===== config.mk =====
export PLATFORM = asap7
export DESIGN_NAME = data_tile_feeder
export DESIGN_NICKNAME = d
export VERILOG_FILES = /design/src/rtl/data_tile_feeder.sv
export SDC_FILE = /design/constraint.sdc
export NUM_CORES = 1
export LEC_CHECK = 0
export BUFFER_PORTS_ARGS = -buffer_cell BUFx2_ASAP7_75t_R
export CORE_MARGIN = 1.5
export CORE_UTILIZATION = 40
export CORNER = TC
export DETAILED_ROUTE_END_ITERATION = 8
export GPL_TIMING_DRIVEN = 1
export HOLD_SLACK_MARGIN = 2.0
export PLACE_DENSITY_LB_ADDON = 0.12
export SLEW_MARGIN = 20
export SYNTH_ARGS = -nofsm -noshare
export SYNTH_HDL_FRONTEND = slang
export SYNTH_SLANG_ARGS = --single-unit

===== constraint.sdc =====
# times in ps, capacitances in fF
create_clock -name clk -period 280 [get_ports clk]
set_clock_uncertainty 5 [all_clocks]
set_input_delay 28 -clock clk [delete_from_list [all_inputs] [get_ports clk]]
set_output_delay 28 -clock clk [all_outputs]
set_load 5 [all_outputs]

===== src/rtl/data_tile_feeder.sv =====
// Assembles a row-major element stream into 6x6 tiles and presents each tile REPEAT times (ping-pong).
// Latency: a tile is valid the cycle after its 36th element is accepted; a freed buffer accepts again the next cycle.
// Backpressure: elem_ready_o drops only when both buffers are FULL; the presented tile holds while tile_ready_i is low.
module data_tile_feeder #(
    parameter int DW     = 14,
    parameter int TILE   = 6,
    parameter int IDX_W  = 9,
    parameter int REPEAT = 1
) (
    input  logic                                   clk,
    input  logic                                   reset,
    input  logic signed [DW-1:0]                   elem_i,
    input  logic                                   elem_valid_i,
    output logic                                   elem_ready_o,
    input  logic        [IDX_W-1:0]                tile_x_i,
    input  logic        [IDX_W-1:0]                tile_y_i,
    output logic signed [TILE-1:0][TILE-1:0][DW-1:0] data_tile_o,
    output logic                                   data_valid_o,
    output logic        [IDX_W-1:0]                data_x_index_o,
    output logic        [IDX_W-1:0]                data_y_index_o,
    output logic        [7:0]                      data_rep_o,
    input  logic                                   tile_ready_i
);

    typedef enum logic [1:0] {
        BUF_EMPTY   = 2'd0,
        BUF_FILLING = 2'd1,
        BUF_FULL    = 2'd2
    } buf_state_t;

    localparam logic [2:0] LAST_RC  = 3'(TILE - 1);
    localparam logic [7:0] LAST_REP = 8'(REPEAT - 1);

    typedef logic [TILE-1:0][TILE-1:0][DW-1:0] tile_t;

    buf_state_t       state_q [2];
    buf_state_t       state_d [2];
    tile_t            buf_mem [2];
    logic [IDX_W-1:0] buf_x   [2];
    logic [IDX_W-1:0] buf_y   [2];
    logic             wptr;
    logic             rptr;
    logic [2:0]       row;
    logic [2:0]       col;
    logic [7:0]       rep;

    logic accept;
    logic last_elem;
    logic xfer;
    logic last_rep;

    assign elem_ready_o = !reset && (state_q[wptr] != BUF_FULL);
    assign accept       = elem_valid_i && elem_ready_o;
    assign last_elem    = (row == LAST_RC) && (col == LAST_RC);

    assign data_valid_o   = (state_q[rptr] == BUF_FULL);
    assign data_tile_o    = buf_mem[rptr];
    assign data_x_index_o = buf_x[rptr];
    assign data_y_index_o = buf_y[rptr];
    assign data_rep_o     = rep;
    assign xfer           = data_valid_o && tile_ready_i;
    assign last_rep       = (rep == LAST_REP);

    // Fill and free may hit different buffers in one cycle; they cannot hit the
    // same one since accept needs !FULL and transfer needs FULL.
    always_comb begin
        state_d[0] = state_q[0];
        state_d[1] = state_q[1];
        if (accept) begin
            state_d[wptr] = last_elem ? BUF_FULL : BUF_FILLING;
        end
        if (xfer && last_rep) begin
            state_d[rptr] = BUF_EMPTY;
        end
    end

    always_ff @(posedge clk) begin
        if (reset) begin
            state_q[0] <= BUF_EMPTY;
            state_q[1] <= BUF_EMPTY;
            buf_mem[0] <= '0;
            buf_mem[1] <= '0;
            buf_x[0]   <= '0;
            buf_x[1]   <= '0;
            buf_y[0]   <= '0;
            buf_y[1]   <= '0;
            wptr       <= 1'b0;
            rptr       <= 1'b0;
            row        <= '0;
            col        <= '0;
            rep        <= '0;
        end else begin
            state_q[0] <= state_d[0];
            state_q[1] <= state_d[1];

            if (accept) begin
                buf_mem[wptr][row][col] <= elem_i;
                if (row == 3'd0 && col == 3'd0) begin
                    buf_x[wptr] <= tile_x_i;
                    buf_y[wptr] <= tile_y_i;
                end
                if (last_elem) begin
                    wptr <= ~wptr;
                    row  <= '0;
                    col  <= '0;
                end else if (col == LAST_RC) begin
                    col <= '0;
                    row <= row + 3'd1;
                end else begin
                    col <= col + 3'd1;
                end
            end

            if (xfer) begin
                if (last_rep) begin
                    rep  <= '0;
                    rptr <= ~rptr;
                end else begin
                    rep <= rep + 8'd1;
                end
            end
        end
    end

endmodule

===== asap7_excerpts/config.mk =====
# Excerpt of asap7/config.mk
# A value set with ?= is a default, which the design's own settings replace.
export DONT_USE_CELLS          = *x1p*_ASAP7* *xp*_ASAP7*
export DONT_USE_CELLS          += SDF* ICG*
export IO_PLACER_H             ?= M4
export IO_PLACER_V             ?= M5
export PLACE_DENSITY ?= 0.60
export MIN_ROUTING_LAYER       ?= M2
export MIN_CLK_ROUTING_LAYER   ?= M4
export MAX_ROUTING_LAYER       ?= M7

===== asap7_excerpts/tech.lef =====
# Excerpt of asap7/lef/asap7_tech_1x_201209.lef
LAYER M1
  TYPE ROUTING ;
  DIRECTION VERTICAL ;
  PITCH 0.036 ;
  WIDTH 0.018 ;
END M1
LAYER M2
  TYPE ROUTING ;
  DIRECTION HORIZONTAL ;
  WIDTH 0.018 ;
  PITCH 0.045 0.036 ;
END M2
LAYER M3
  TYPE ROUTING ;
  DIRECTION VERTICAL ;
  PITCH 0.036 ;
  WIDTH 0.018 ;
END M3
LAYER M4
  TYPE ROUTING ;
  DIRECTION HORIZONTAL ;
  PITCH 0.048 ;
  WIDTH 0.024 ;
END M4
LAYER M5
  TYPE ROUTING ;
  DIRECTION VERTICAL ;
  PITCH 0.048 ;
  WIDTH 0.024 ;
END M5
LAYER M6
  TYPE ROUTING ;
  DIRECTION HORIZONTAL ;
  PITCH 0.064 ;
  WIDTH 0.032 ;
END M6
LAYER M7
  TYPE ROUTING ;
  DIRECTION VERTICAL ;
  PITCH 0.064 ;
  WIDTH 0.032 ;
  TYPE ROUTING ;
  DIRECTION VERTICAL ;
END M7
# Excerpt of asap7/lef/asap7sc7p5t_28_R_1x_220121a.lef
SITE asap7sc7p5t
  CLASS CORE ;
  SIZE 0.054 BY 0.270 ;
END asap7sc7p5t

===== asap7_excerpts/setRC.tcl =====
# Excerpt of asap7/setRC.tcl
# kohm/um and fF/um, for estimates until the routed wires are extracted.
set_layer_rc -layer M2 -resistance 4.62311E-02 -capacitance 1.84542E-01
set_layer_rc -layer M3 -resistance 3.63251E-02 -capacitance 1.53955E-01
set_layer_rc -layer M4 -resistance 2.03083E-02 -capacitance 1.89434E-01
set_layer_rc -layer M5 -resistance 1.93005E-02 -capacitance 1.71593E-01
set_layer_rc -layer M6 -resistance 1.18619E-02 -capacitance 1.76146E-01
set_layer_rc -layer M7 -resistance 1.25311E-02 -capacitance 1.47030E-01
set_wire_rc -signal -resistance 3.23151E-02 -capacitance 1.73323E-01
set_wire_rc -clock -resistance 5.13971E-02 -capacitance 1.44549E-01

===== asap7_excerpts/cells.lib =====
/* Excerpt of the cell library that the flow read, with its values unchanged. Cells: for some kinds
   of gate, the type with the most total area after synthesis. It also covers part of the worst
   setup path after layout. Delay tables are given for some arcs of that path. Further tables are
   examples, with their first few index points only. Units and nominal conditions, the same in each
   file, are given once. Other cells, attributes and tables are omitted. */
/* asap7/lib/NLDM/asap7sc7p5t_AO_RVT_TT_nldm_211120.lib.gz */
library (asap7sc7p5t_AO_RVT_TT_nldm_211120) {
  delay_model : table_lookup;
  capacitive_load_unit (1,ff);
  leakage_power_unit : "1pW";
  time_unit : "1ps";
  voltage_unit : "1V";
  nom_temperature : 25;
  nom_voltage : 0.7;
  operating_conditions (PVT_0P7V_25C) {
    process : 1;
    temperature : 25;
    voltage : 0.7;
  }
  cell (AO21x1_ASAP7_75t_R) {
    area : 0.08748;
    leakage_power () {
      value : 121.333;
    }
    pin (Y) {
      direction : output;
      function : "(A1 * A2) + (B)";
    }
    pin (A1) {
      direction : input;
      capacitance : 0.556025;
    }
    pin (A2) {
      direction : input;
      capacitance : 0.57002;
    }
    pin (B) {
      direction : input;
      capacitance : 0.570737;
    }
  }
}
/* asap7/lib/NLDM/asap7sc7p5t_INVBUF_RVT_TT_nldm_220122.lib.gz */
library (asap7sc7p5t_INVBUF_RVT_TT_nldm_211120) {
  lu_table_template (delay_template_7x7_x1) {
    variable_1 : input_net_transition;
    variable_2 : total_output_net_capacitance;
  }
  cell (BUFx12f_ASAP7_75t_R) {
    area : 0.26244;
    pin (Y) {
      direction : output;
      function : "A";
      timing () {
        related_pin : "A";
        timing_sense : positive_unate;
        timing_type : combinational;
        cell_fall (delay_template_7x7_x1) {
          index_1 ("5, 10, 20, 40, 80, 160, 320");
          index_2 ("5.76, 11.52, 23.04, 46.08, 92.16, 184.32, 368.64");
          values ( \
            "16.2531, 18.6136, 22.5512, 29.5339, 42.7988, 68.9533, 121.104", \
            "18.1214, 20.4883, 24.4453, 31.4325, 44.7167, 70.8636, 122.995", \
            "21.6225, 23.9807, 27.9103, 34.9016, 48.1752, 74.3416, 126.496", \
            "27.5888, 30.0249, 34.0631, 41.1239, 54.4568, 80.5981, 132.747", \
            "35.7581, 38.3931, 42.6129, 49.87, 63.2443, 89.4197, 141.538", \
            "46.9161, 49.8208, 54.4359, 61.9201, 75.4442, 101.596, 153.748", \
            "62.2664, 65.6266, 70.7808, 78.7848, 92.6449, 118.666, 170.649" \
          );
        }
      }
    }
    pin (A) {
      direction : input;
      capacitance : 2.34288;
    }
  }
}
/* asap7/lib/NLDM/asap7sc7p5t_SEQ_RVT_TT_nldm_220123.lib */
library (asap7sc7p5t_SEQ_RVT_TT_nldm_220123) {
  lu_table_template (delay_template_7x7) {
    variable_1 : input_net_transition;
    variable_2 : total_output_net_capacitance;
  }
  power_lut_template (passive_power_template_7x1) {
    variable_1 : input_transition_time;
  }
  cell (DFFHQNx1_ASAP7_75t_R) {
    area : 0.2916;
    leakage_power () {
      value : 229.737;
    }
    pin (QN) {
      direction : output;
      function : "IQN";
    }
    pin (CLK) {
      direction : input;
      capacitance : 0.474736;
      internal_power () {
        when : "(!D * !QN)";
        fall_power (passive_power_template_7x1) {
          index_1 ("5, 10, 20");
          values ( \
            "0.573837, 0.570405, 0.564506" \
          );
        }
      }
    }
    pin (D) {
      direction : input;
      capacitance : 0.558822;
    }
    ff (IQN,IQNN) {
      clocked_on : "CLK";
      next_state : "!D";
    }
  }
  cell (DFFHQNx3_ASAP7_75t_R) {
    area : 0.32076;
    pin (QN) {
      direction : output;
      function : "IQN";
      timing () {
        related_pin : "CLK";
        timing_sense : non_unate;
        timing_type : rising_edge;
        cell_fall (delay_template_7x7) {
          index_1 ("5, 10, 20, 40, 80, 160, 320");
          index_2 ("1.44, 2.88, 5.76, 11.52, 23.04, 46.08, 92.16");
          values ( \
            "65.6319, 70.5697, 78.444, 90.3344, 107.964, 136.985, 189.177", \
            "67.3921, 72.3184, 80.1993, 92.085, 109.699, 138.738, 190.93", \
            "70.7172, 75.6469, 83.527, 95.4134, 113.024, 142.064, 194.257", \
            "76.4094, 81.3386, 89.2178, 101.099, 118.714, 147.756, 199.949", \
            "84.2538, 89.1599, 97.0258, 108.901, 126.564, 155.562, 207.782", \
            "94.5852, 99.5327, 107.415, 119.269, 136.922, 165.946, 218.141", \
            "108.38, 113.31, 121.181, 133.074, 150.678, 179.752, 231.911" \
          );
        }
      }
    }
    pin (CLK) {
      direction : input;
      capacitance : 0.475262;
    }
    pin (D) {
      direction : input;
      capacitance : 0.55868;
    }
    ff (IQN,IQNN) {
      clocked_on : "CLK";
      next_state : "!D";
    }
  }
}
/* asap7/lib/NLDM/asap7sc7p5t_SIMPLE_RVT_TT_nldm_211120.lib.gz */
library (asap7sc7p5t_SIMPLE_RVT_TT_nldm_211120) {
  lu_table_template (delay_template_7x7_x1) {
    variable_1 : input_net_transition;
    variable_2 : total_output_net_capacitance;
  }
  power_lut_template (power_template_7x7_x1) {
    variable_1 : input_transition_time;
    variable_2 : total_output_net_capacitance;
  }
  cell (AND2x4_ASAP7_75t_R) {
    area : 0.1458;
    pin (Y) {
      direction : output;
      function : "(A * B)";
      timing () {
        related_pin : "A";
        timing_sense : positive_unate;
        timing_type : combinational;
        cell_fall (delay_template_7x7_x1) {
          index_1 ("5, 10, 20, 40, 80, 160, 320");
          index_2 ("2.88, 5.76, 11.52, 23.04, 46.08, 92.16, 184.32");
          values ( \
            "19.2919, 22.3736, 27.6542, 37.3684, 56.2823, 93.8755, 168.938", \
            "21.0385, 24.1266, 29.4089, 39.1253, 58.0468, 95.6436, 170.705", \
            "24.7494, 27.8549, 33.1097, 42.8362, 61.7515, 99.3478, 174.413", \
            "31.4456, 34.5488, 39.899, 49.642, 68.5522, 106.17, 181.228", \
            "40.9609, 44.3947, 49.9435, 59.8441, 78.7816, 116.308, 191.364", \
            "54.641, 58.378, 64.2611, 74.2872, 93.2623, 130.94, 205.854", \
            "73.4681, 77.7705, 84.2527, 94.7185, 113.777, 151.309, 226.454" \
          );
        }
      }
    }
    pin (A) {
      direction : input;
      capacitance : 1.02282;
    }
    pin (B) {
      direction : input;
      capacitance : 0.986417;
    }
  }
  cell (AND3x1_ASAP7_75t_R) {
    area : 0.08748;
    leakage_power () {
      value : 100.76;
    }
    pin (Y) {
      direction : output;
      function : "(A * B * C)";
      internal_power () {
        related_pin : "C";
        rise_power (power_template_7x7_x1) {
          index_1 ("5, 10, 20");
          index_2 ("0.72, 1.44");
          values ( \
            "0.0961498, 0.100344", \
            "0.092988, 0.09699", \
            "0.0883267, 0.0919577" \
          );
        }
      }
    }
    pin (A) {
      direction : input;
      capacitance : 0.589755;
    }
    pin (B) {
      direction : input;
      capacitance : 0.553015;
    }
    pin (C) {
      direction : input;
      capacitance : 0.55229;
    }
  }
}

Word level (Yosys, flattened, before mapping)
Memory sizes are Yosys's and may differ from the RTL's. A register that Yosys moved wholly into a read port is not among the register bits.
Cells that the tools add are included.
{ "totals": {"reg_bits": 16, "ramBits": 1048, "in_bits": 36, "out_inout_bits": 532, "wordCells": 101, "memories": 4} }
{ "op_classes": {"add_sub_neg": 3, "n_lt_le_gt_ge": 8, "n_eq_ne": 4, "mux": 48, "n_bitwise": 8, "n_reduce_logical": 21} }
{ "mem_list": {"columns": ["memory", "words", "width", "rd", "rd_ports_with_merged_regs", "wr", "line", "source"], "rows": [
  ["buf_mem", 2, 504, 1, 1, 2, "38", "tile_t buf_mem [2];"],
  ["buf_x", 2, 9, 1, 1, 2, "39", "logic [IDX_W-1:0] buf_x [2];"],
  ["buf_y", 2, 9, 1, 1, 2, "40", "logic [IDX_W-1:0] buf_y [2];"],
  ["state_q", 2, 2, 4, 2, 2, "36", "buf_state_t state_q [2];"]
]} }
{ "op_table": {"columns": ["op", "count"], "rows": [
  ["two-way mux 504 bit", 3],
  ["OR reduction 504 bit", 1],
  ["demux 84 bit (select 3 bit)", 1],
  ["two-way mux 84 bit", 1],
  ["demux 14 bit (select 3 bit)", 1],
  ["two-way mux 1 bit", 24],
  ["two-way mux 9 bit", 2],
  ["OR reduction 9 bit", 2],
  ["two-way mux 14 bit", 1],
  ["two-way mux 3 bit", 4],
  ["logical AND 1 bit", 10],
  ["two-way mux 2 bit", 5],
  ["adder 8 x 1 -> 8 bit (second input constant)", 1],
  ["logical NOT 8 bit", 1],
  ["< comparator 3 x 4 -> 1 bit (second input constant)", 2],
  ["two-way mux 4 bit", 2],
  ["two-way mux 8 bit", 1],
  ["adder 3 x 1 -> 3 bit (second input constant)", 2],
  ["equality test 3 bit (second input constant)", 2],
  [">= comparator 3 x 1 -> 1 bit (second input constant)", 2],
  ["logical NOT 3 bit", 2],
  ["AND reduction 2 bit", 3],
  ["AND 4 bit", 1],
  ["bitwise mux 4 bit", 1],
  ["other kinds (11)", 17]
]} }

Logic depth before layout (Yosys ltp)
{ "logic_depth": {"word_depth": 10, "depth_mapped": 9, "mapped_depth_nobuf": 5} }

Worst setup path before layout
Ideal clock, no wire load.
{ "synth_timing": {"kind": "reg2reg", "start": "memory state_q[1][1] in the netlist's numbering", "end": "memory buf_mem[1][45] in the netlist's numbering", "setup_ps": 19.8, "t_arrival_ps": 277.8, "t_required_ps": 255.2, "setup_slack_ps": -22.6, "path_stages_with_launch": 10, "path_buffers": 4, "period_less_slack_ps": 302.6, "path_cell_list": "DFFHQNx1 > INVx2 > AND3x1 > BUFx3 > NOR3x1 > BUFx6f > BUFx12f > NAND2x1 > BUFx3 > AO21x1"} }
{ "synth_lines": {"columns": ["element", "line"], "rows": [
  ["start: declaration", "36"],
  ["end: declaration", "38"]
]} }

Use of the excerpt's cells after synthesis
{ "synth_cells_by_type": {"columns": ["lib_cell", "count", "area_um2"], "rows": [
  ["DFFHQNx1", 1066, 310.846],
  ["AND3x1", 892, 78.032],
  ["AO21x1", 859, 75.145],
  ["BUFx12f", 2, 0.525],
  ["other types (32)", 3218, 295.814],
  ["all cells", 6037, 760.362]
]} }

Slew, load and delay along the final worst setup path
Extracted parasitics: loads include the wires, and delays are computed at the effective capacitance, not at the whole load.
{ "layout_launch": {"kind": "reg2out", "launch_clock_arrival_ps": 96.9} }
{ "layout_arcs": {"columns": ["lib_cell", "arc", "edges", "wire_delay_in_ps", "input_slew_ps", "output_load_fF", "cell_delay_ps", "out_arrival_ps"], "rows": [
  ["DFFHQNx3", "CLK to QN", "rise to fall", 0.0, 16.3, 2.10, 71.7, 168.7],
  ["BUFx3", "A to Y", "fall to fall", 0.1, 29.0, 1.19, 24.4, 193.2],
  ["BUFx4f", "A to Y", "fall to fall", 0.1, 8.0, 7.44, 22.7, 216.0],
  ["BUFx12f", "A to Y", "fall to fall", 0.7, 18.2, 25.45, 24.5, 241.2],
  ["BUFx16f", "A to Y", "fall to fall", 3.2, 24.7, 29.68, 26.3, 270.7],
  ["AND2x4", "A to Y", "fall to fall", 23.4, 76.0, 1.43, 38.3, 332.4],
  ["AOI21x1", "B to Y", "fall to rise", 0.1, 9.9, 1.48, 14.7, 347.2],
  ["BUFx3", "A to Y", "rise to rise", 0.3, 21.9, 5.21, 26.4, 374.0]
]} }
{ "layout_path_end": {"t_arrival_ps": 374.5, "t_required_ps": 247.0, "setup_slack_ps": -127.5} }

==> flow_metrics.py <==
metrics = {
    "status": {
        "status": "complete, but fails checks",
        "violations": "slew limit, setup timing",
    },
    "placed_design": {
        "port_buffers": 567,
        "routabilityCongestion": 0.5721,
        "dp.cells": 6868,
        "place_area_um2": 824.8,
        "dp_hpwl_um": 15580,
    },
    "min_path": {
        "hold_class": "in2reg",
    },
    "cts": {
        "clock_latency_ps": 100,
        "cts.clk_slew.worst_paths_ps": 16,
        "clockRootBuffer": "BUFx16f",
        "clkSinkCount": 1066,
        "clockBufferDepth": 3,
        "htreeDepth": 2,
        "cts_tree": "done",
        "numCtsBuffers": 59,
    },
    "worst_setup_path": {
        "crit_type": "reg2out",
        "crit_chain": "BUFx3 -> BUFx4f -> BUFx12f -> BUFx16f -> AND2x4 -> AOI21x1 -> BUFx3",
        "cpMaxStageDelayCell": "DFFHQNx3",
        "crit_top_cell": "BUFx3",
        "cp_max_fo": 27,
        "critPathCaptureType": "output port",
        "cp.required_ps": 247,
        "crit_arrival_ps": 375,
        "max_stage_delay_ps": 72,
        "cp-start-kind": "flip-flop",
    },
    "pwr": {
        "leakagePower_nw": 1034,
        "vdd_drop_max_v": 0.007144,
        "p_int_w": 0.007233,
        "power_density_nw_per_um2": 10540,
        "power_frac_seq_pct": 48.8,
        "p_comb_share_pct": 6.0,
        "switching_share_pct": 22.42,
        "power.switching_w": 0.002090,
        "clkPwrFrac_pct": 45.2,
    },
    "finish": {
        "fin_area_um2": 884.8,
        "nets": 6712,
        "final_common_cell": "DFFHQNx1",
        "final_cell_mix": "1065 x DFFHQNx1, 892 x AND3x1, 859 x AO21x1, 815 x NOR2x1, 469 x BUFx3",
        "syn_to_final_growth_pct": 16.37,
        "stdcell_count": 7128,
        "drive_gt1_share_pct": 32.28,
        "diodes": 0,
    },
    "routing": {
        "drt_pre_antenna_iters": 4,
        "via_count": 58593,
        "wl_um": 23840,
        "drc": 0,
        "drtIter0Drc": 1000,
        "drtAntennaViolNets": 0,
        "wl_per_cell_um": 3.344,
        "via_per_inst": 8.220,
    },
    "global_route": {
        "grt_pass1_wl_um": 33280,
        "grt_usage_pct": 12.48,
        "grt_max_degree": 84,
        "gr-total-overflow": 0,
        "grt_pass1_vias": 50057,
    },
    "synth": {
        "synthXorXnorAreaFrac_pct": 0.08437,
        "postSynthCellCount": 6037,
        "netlist_area_um2": 760.4,
        "syn_area_per_cell_um2": 0.1260,
        "synthAdderAreaFrac_pct": 0,
        "synth-compound-area-share_pct": 22.98,
        "yosysWarnings": 1,
        "synth_flop_cell": "DFFHQNx1",
        "synth_comb_area_leader": "simple AND/OR/NAND/NOR gates",
        "synthSimpleGateAreaFrac_pct": 28.35,
        "synth_top_area_share_pct": 40.88,
        "synthArstFlopShare_pct": 0,
        "syn_nets": 6073,
        "synth_area_leaders": "DFFHQNx1 41%, AND3x1 10%, AO21x1 9.9%, NOR2x1 9.4%, AOI21x1 6.4%",
        "ys_seq_area_share_pct": 40.88,
        "synth_cell_types": 36,
        "yosysTopAreaCell": "DFFHQNx1",
        "yosys_register_bits": 1066,
    },
    "sta": {
        "rsz0062_at_grt": "yes",
        "worst_slew_pin_slew_ps": 325.3,
        "hold_violations": 0,
        "slew_headroom_pct": -1.649,
        "post-route-min-period_ps": 407.5,
        "slew_viol_final": 11,
        "setup_ws_ps": -127.5,
        "min_period_over_period_pct": 145.5,
        "setup_violations": 1547,
        "timing.fmax_mhz": 2454,
    },
    "floorplan": {
        "pin_count": 568,
        "rows": 161,
        "chipHeight_um": 46.60,
        "die-area_um2": 2171,
        "core-area_um2": 1894,
        "dieWidth_um": 46.60,
        "start_util_pct": 40.14,
    },
    "job": {
        "cap_violations": 0,
    },
}
==> flip-flops by register name, indices dropped and copies added, names as in the netlist, 3 cells and up, named ones only <==
register    flops
buf_mem      1008
buf_x          18
buf_y          18
data_rep_o      8
state_q         4
col             3
row             3
==> area by class of cell <==
type | instances | area, um^2
fill | 9679 | 1010
multi-input combinational | 4144 | 395.9
sequential | 1066 | 310.9
timing repair buffer | 1241 | 125.9
clock buffer | 92 | 31.49
tap | 403 | 11.75
inverter | 164 | 7.392
clock inverter | 18 | 1.502
==> power groups by stage <==
| stage | sequential, W | combinational (W) | clock, W |
|---|---|---|---|
| 3_5_place_dp | 0.00471 | 0.000525 | 0 |
| 5_1_grt | 0.00454 | 0.000577 | 0.00437 |
| 6_report | 0.00455 | 0.000556 | 0.00422 |
| 4_1_cts | 0.00456 | 0.000557 | 0.00425 |
| 3_3_place_gp | 0.00471 | 0.000527 | 0 |
| 2_1_floorplan | 0.00471 | 0.000357 | 0 |
==> timing repair <==
action	4_1_cts	5_1_grt
gates cloned	3	18
resized for setup	251	203
endpoints found under the setup margin	1516	1582
setup buffers	9	7
hold buffers	113	0
pin swaps	1	6
endpoints found under the hold margin	257	0
==> cell usage after synthesis, types with 2 or more instances <==
cell,n
OR4x1,6
BUFx2,569
AO21x2,81
BUFx3,66
AND2x2,425
BUFx6f,19
NOR3x1,46
NAND2x1,157
INVx1,160
OAI21x1,4
AO21x1,859
AO32x1,56
AND3x1,892
OR5x1,6
OA21x2,233
OR3x1,9
OR2x2,14
XNOR2x2,4
INVx3,2
DFFHQNx1,1066
INVx2,2
NAND2x2,21
BUFx4f,5
NOR2x1,815
OAI22x1,56
OA211x2,21
AND4x1,13
AOI211x1,4
AOI21x1,418
BUFx12f,2
==> metrics by stage <==
step                      utilization, %  setup WS, ps  hold WS, ps  power, W  setup TNS [ps]
after floorplan                        -        -13.62        41.52  0.005064           -2351
after global placement             43.54        -44.32        54.58  0.005235          -23370
after detailed placement           43.54        -41.76        54.12  0.005234          -21121
after CTS                          46.18        -117.7        2.073  0.009361          -78763
after global routing               46.71        -142.6        10.84  0.009490         -101408
final                              46.71        -127.5        17.78  0.009324          -82396
==> critical path, delay by kind of cell (launching register included) <==
kind,cells,cell delay (ps)
buffers and inverters,5,124
DFF,1,72
and+or+nand+nor,1,38
AOI/OAI and AO/OA,1,15
==> cells by family (layout without fill, tap and decap cells) <==
group / Yosys count / count (layout)
AND/OR/NAND/NOR: 2406 / 2406
XOR/XNOR: 4 / 4
flip-flops: 1066 / 1066
buffers and inverters: 827 / 1515
AO/OA/AOI/OAI: 1734 / 1734
==> final timing paths <==
kind                      end            start  cells past startpoint  slack [ps]
max          data_tile_o[434]        flip-flop                      7        -127
min           buf_mem[1][487]       elem_i[11]                      4          18
max reg2reg   buf_mem[0][308]           row[1]                      7         -50
min reg2reg   buf_mem[0][248]  buf_mem[0][248]                      2          64
==> layer usage <==
layer	up-vias	routed length (um)	GRT usage [%]
M1	21547	-	-
M2	33008	9673	30.95
M3	3553	11190	24.50
M4	483	2446	3.709
M5	2	532	1.724
M6	0	0	0
M7	-	0	0
(Power assumes the default switching activity.)
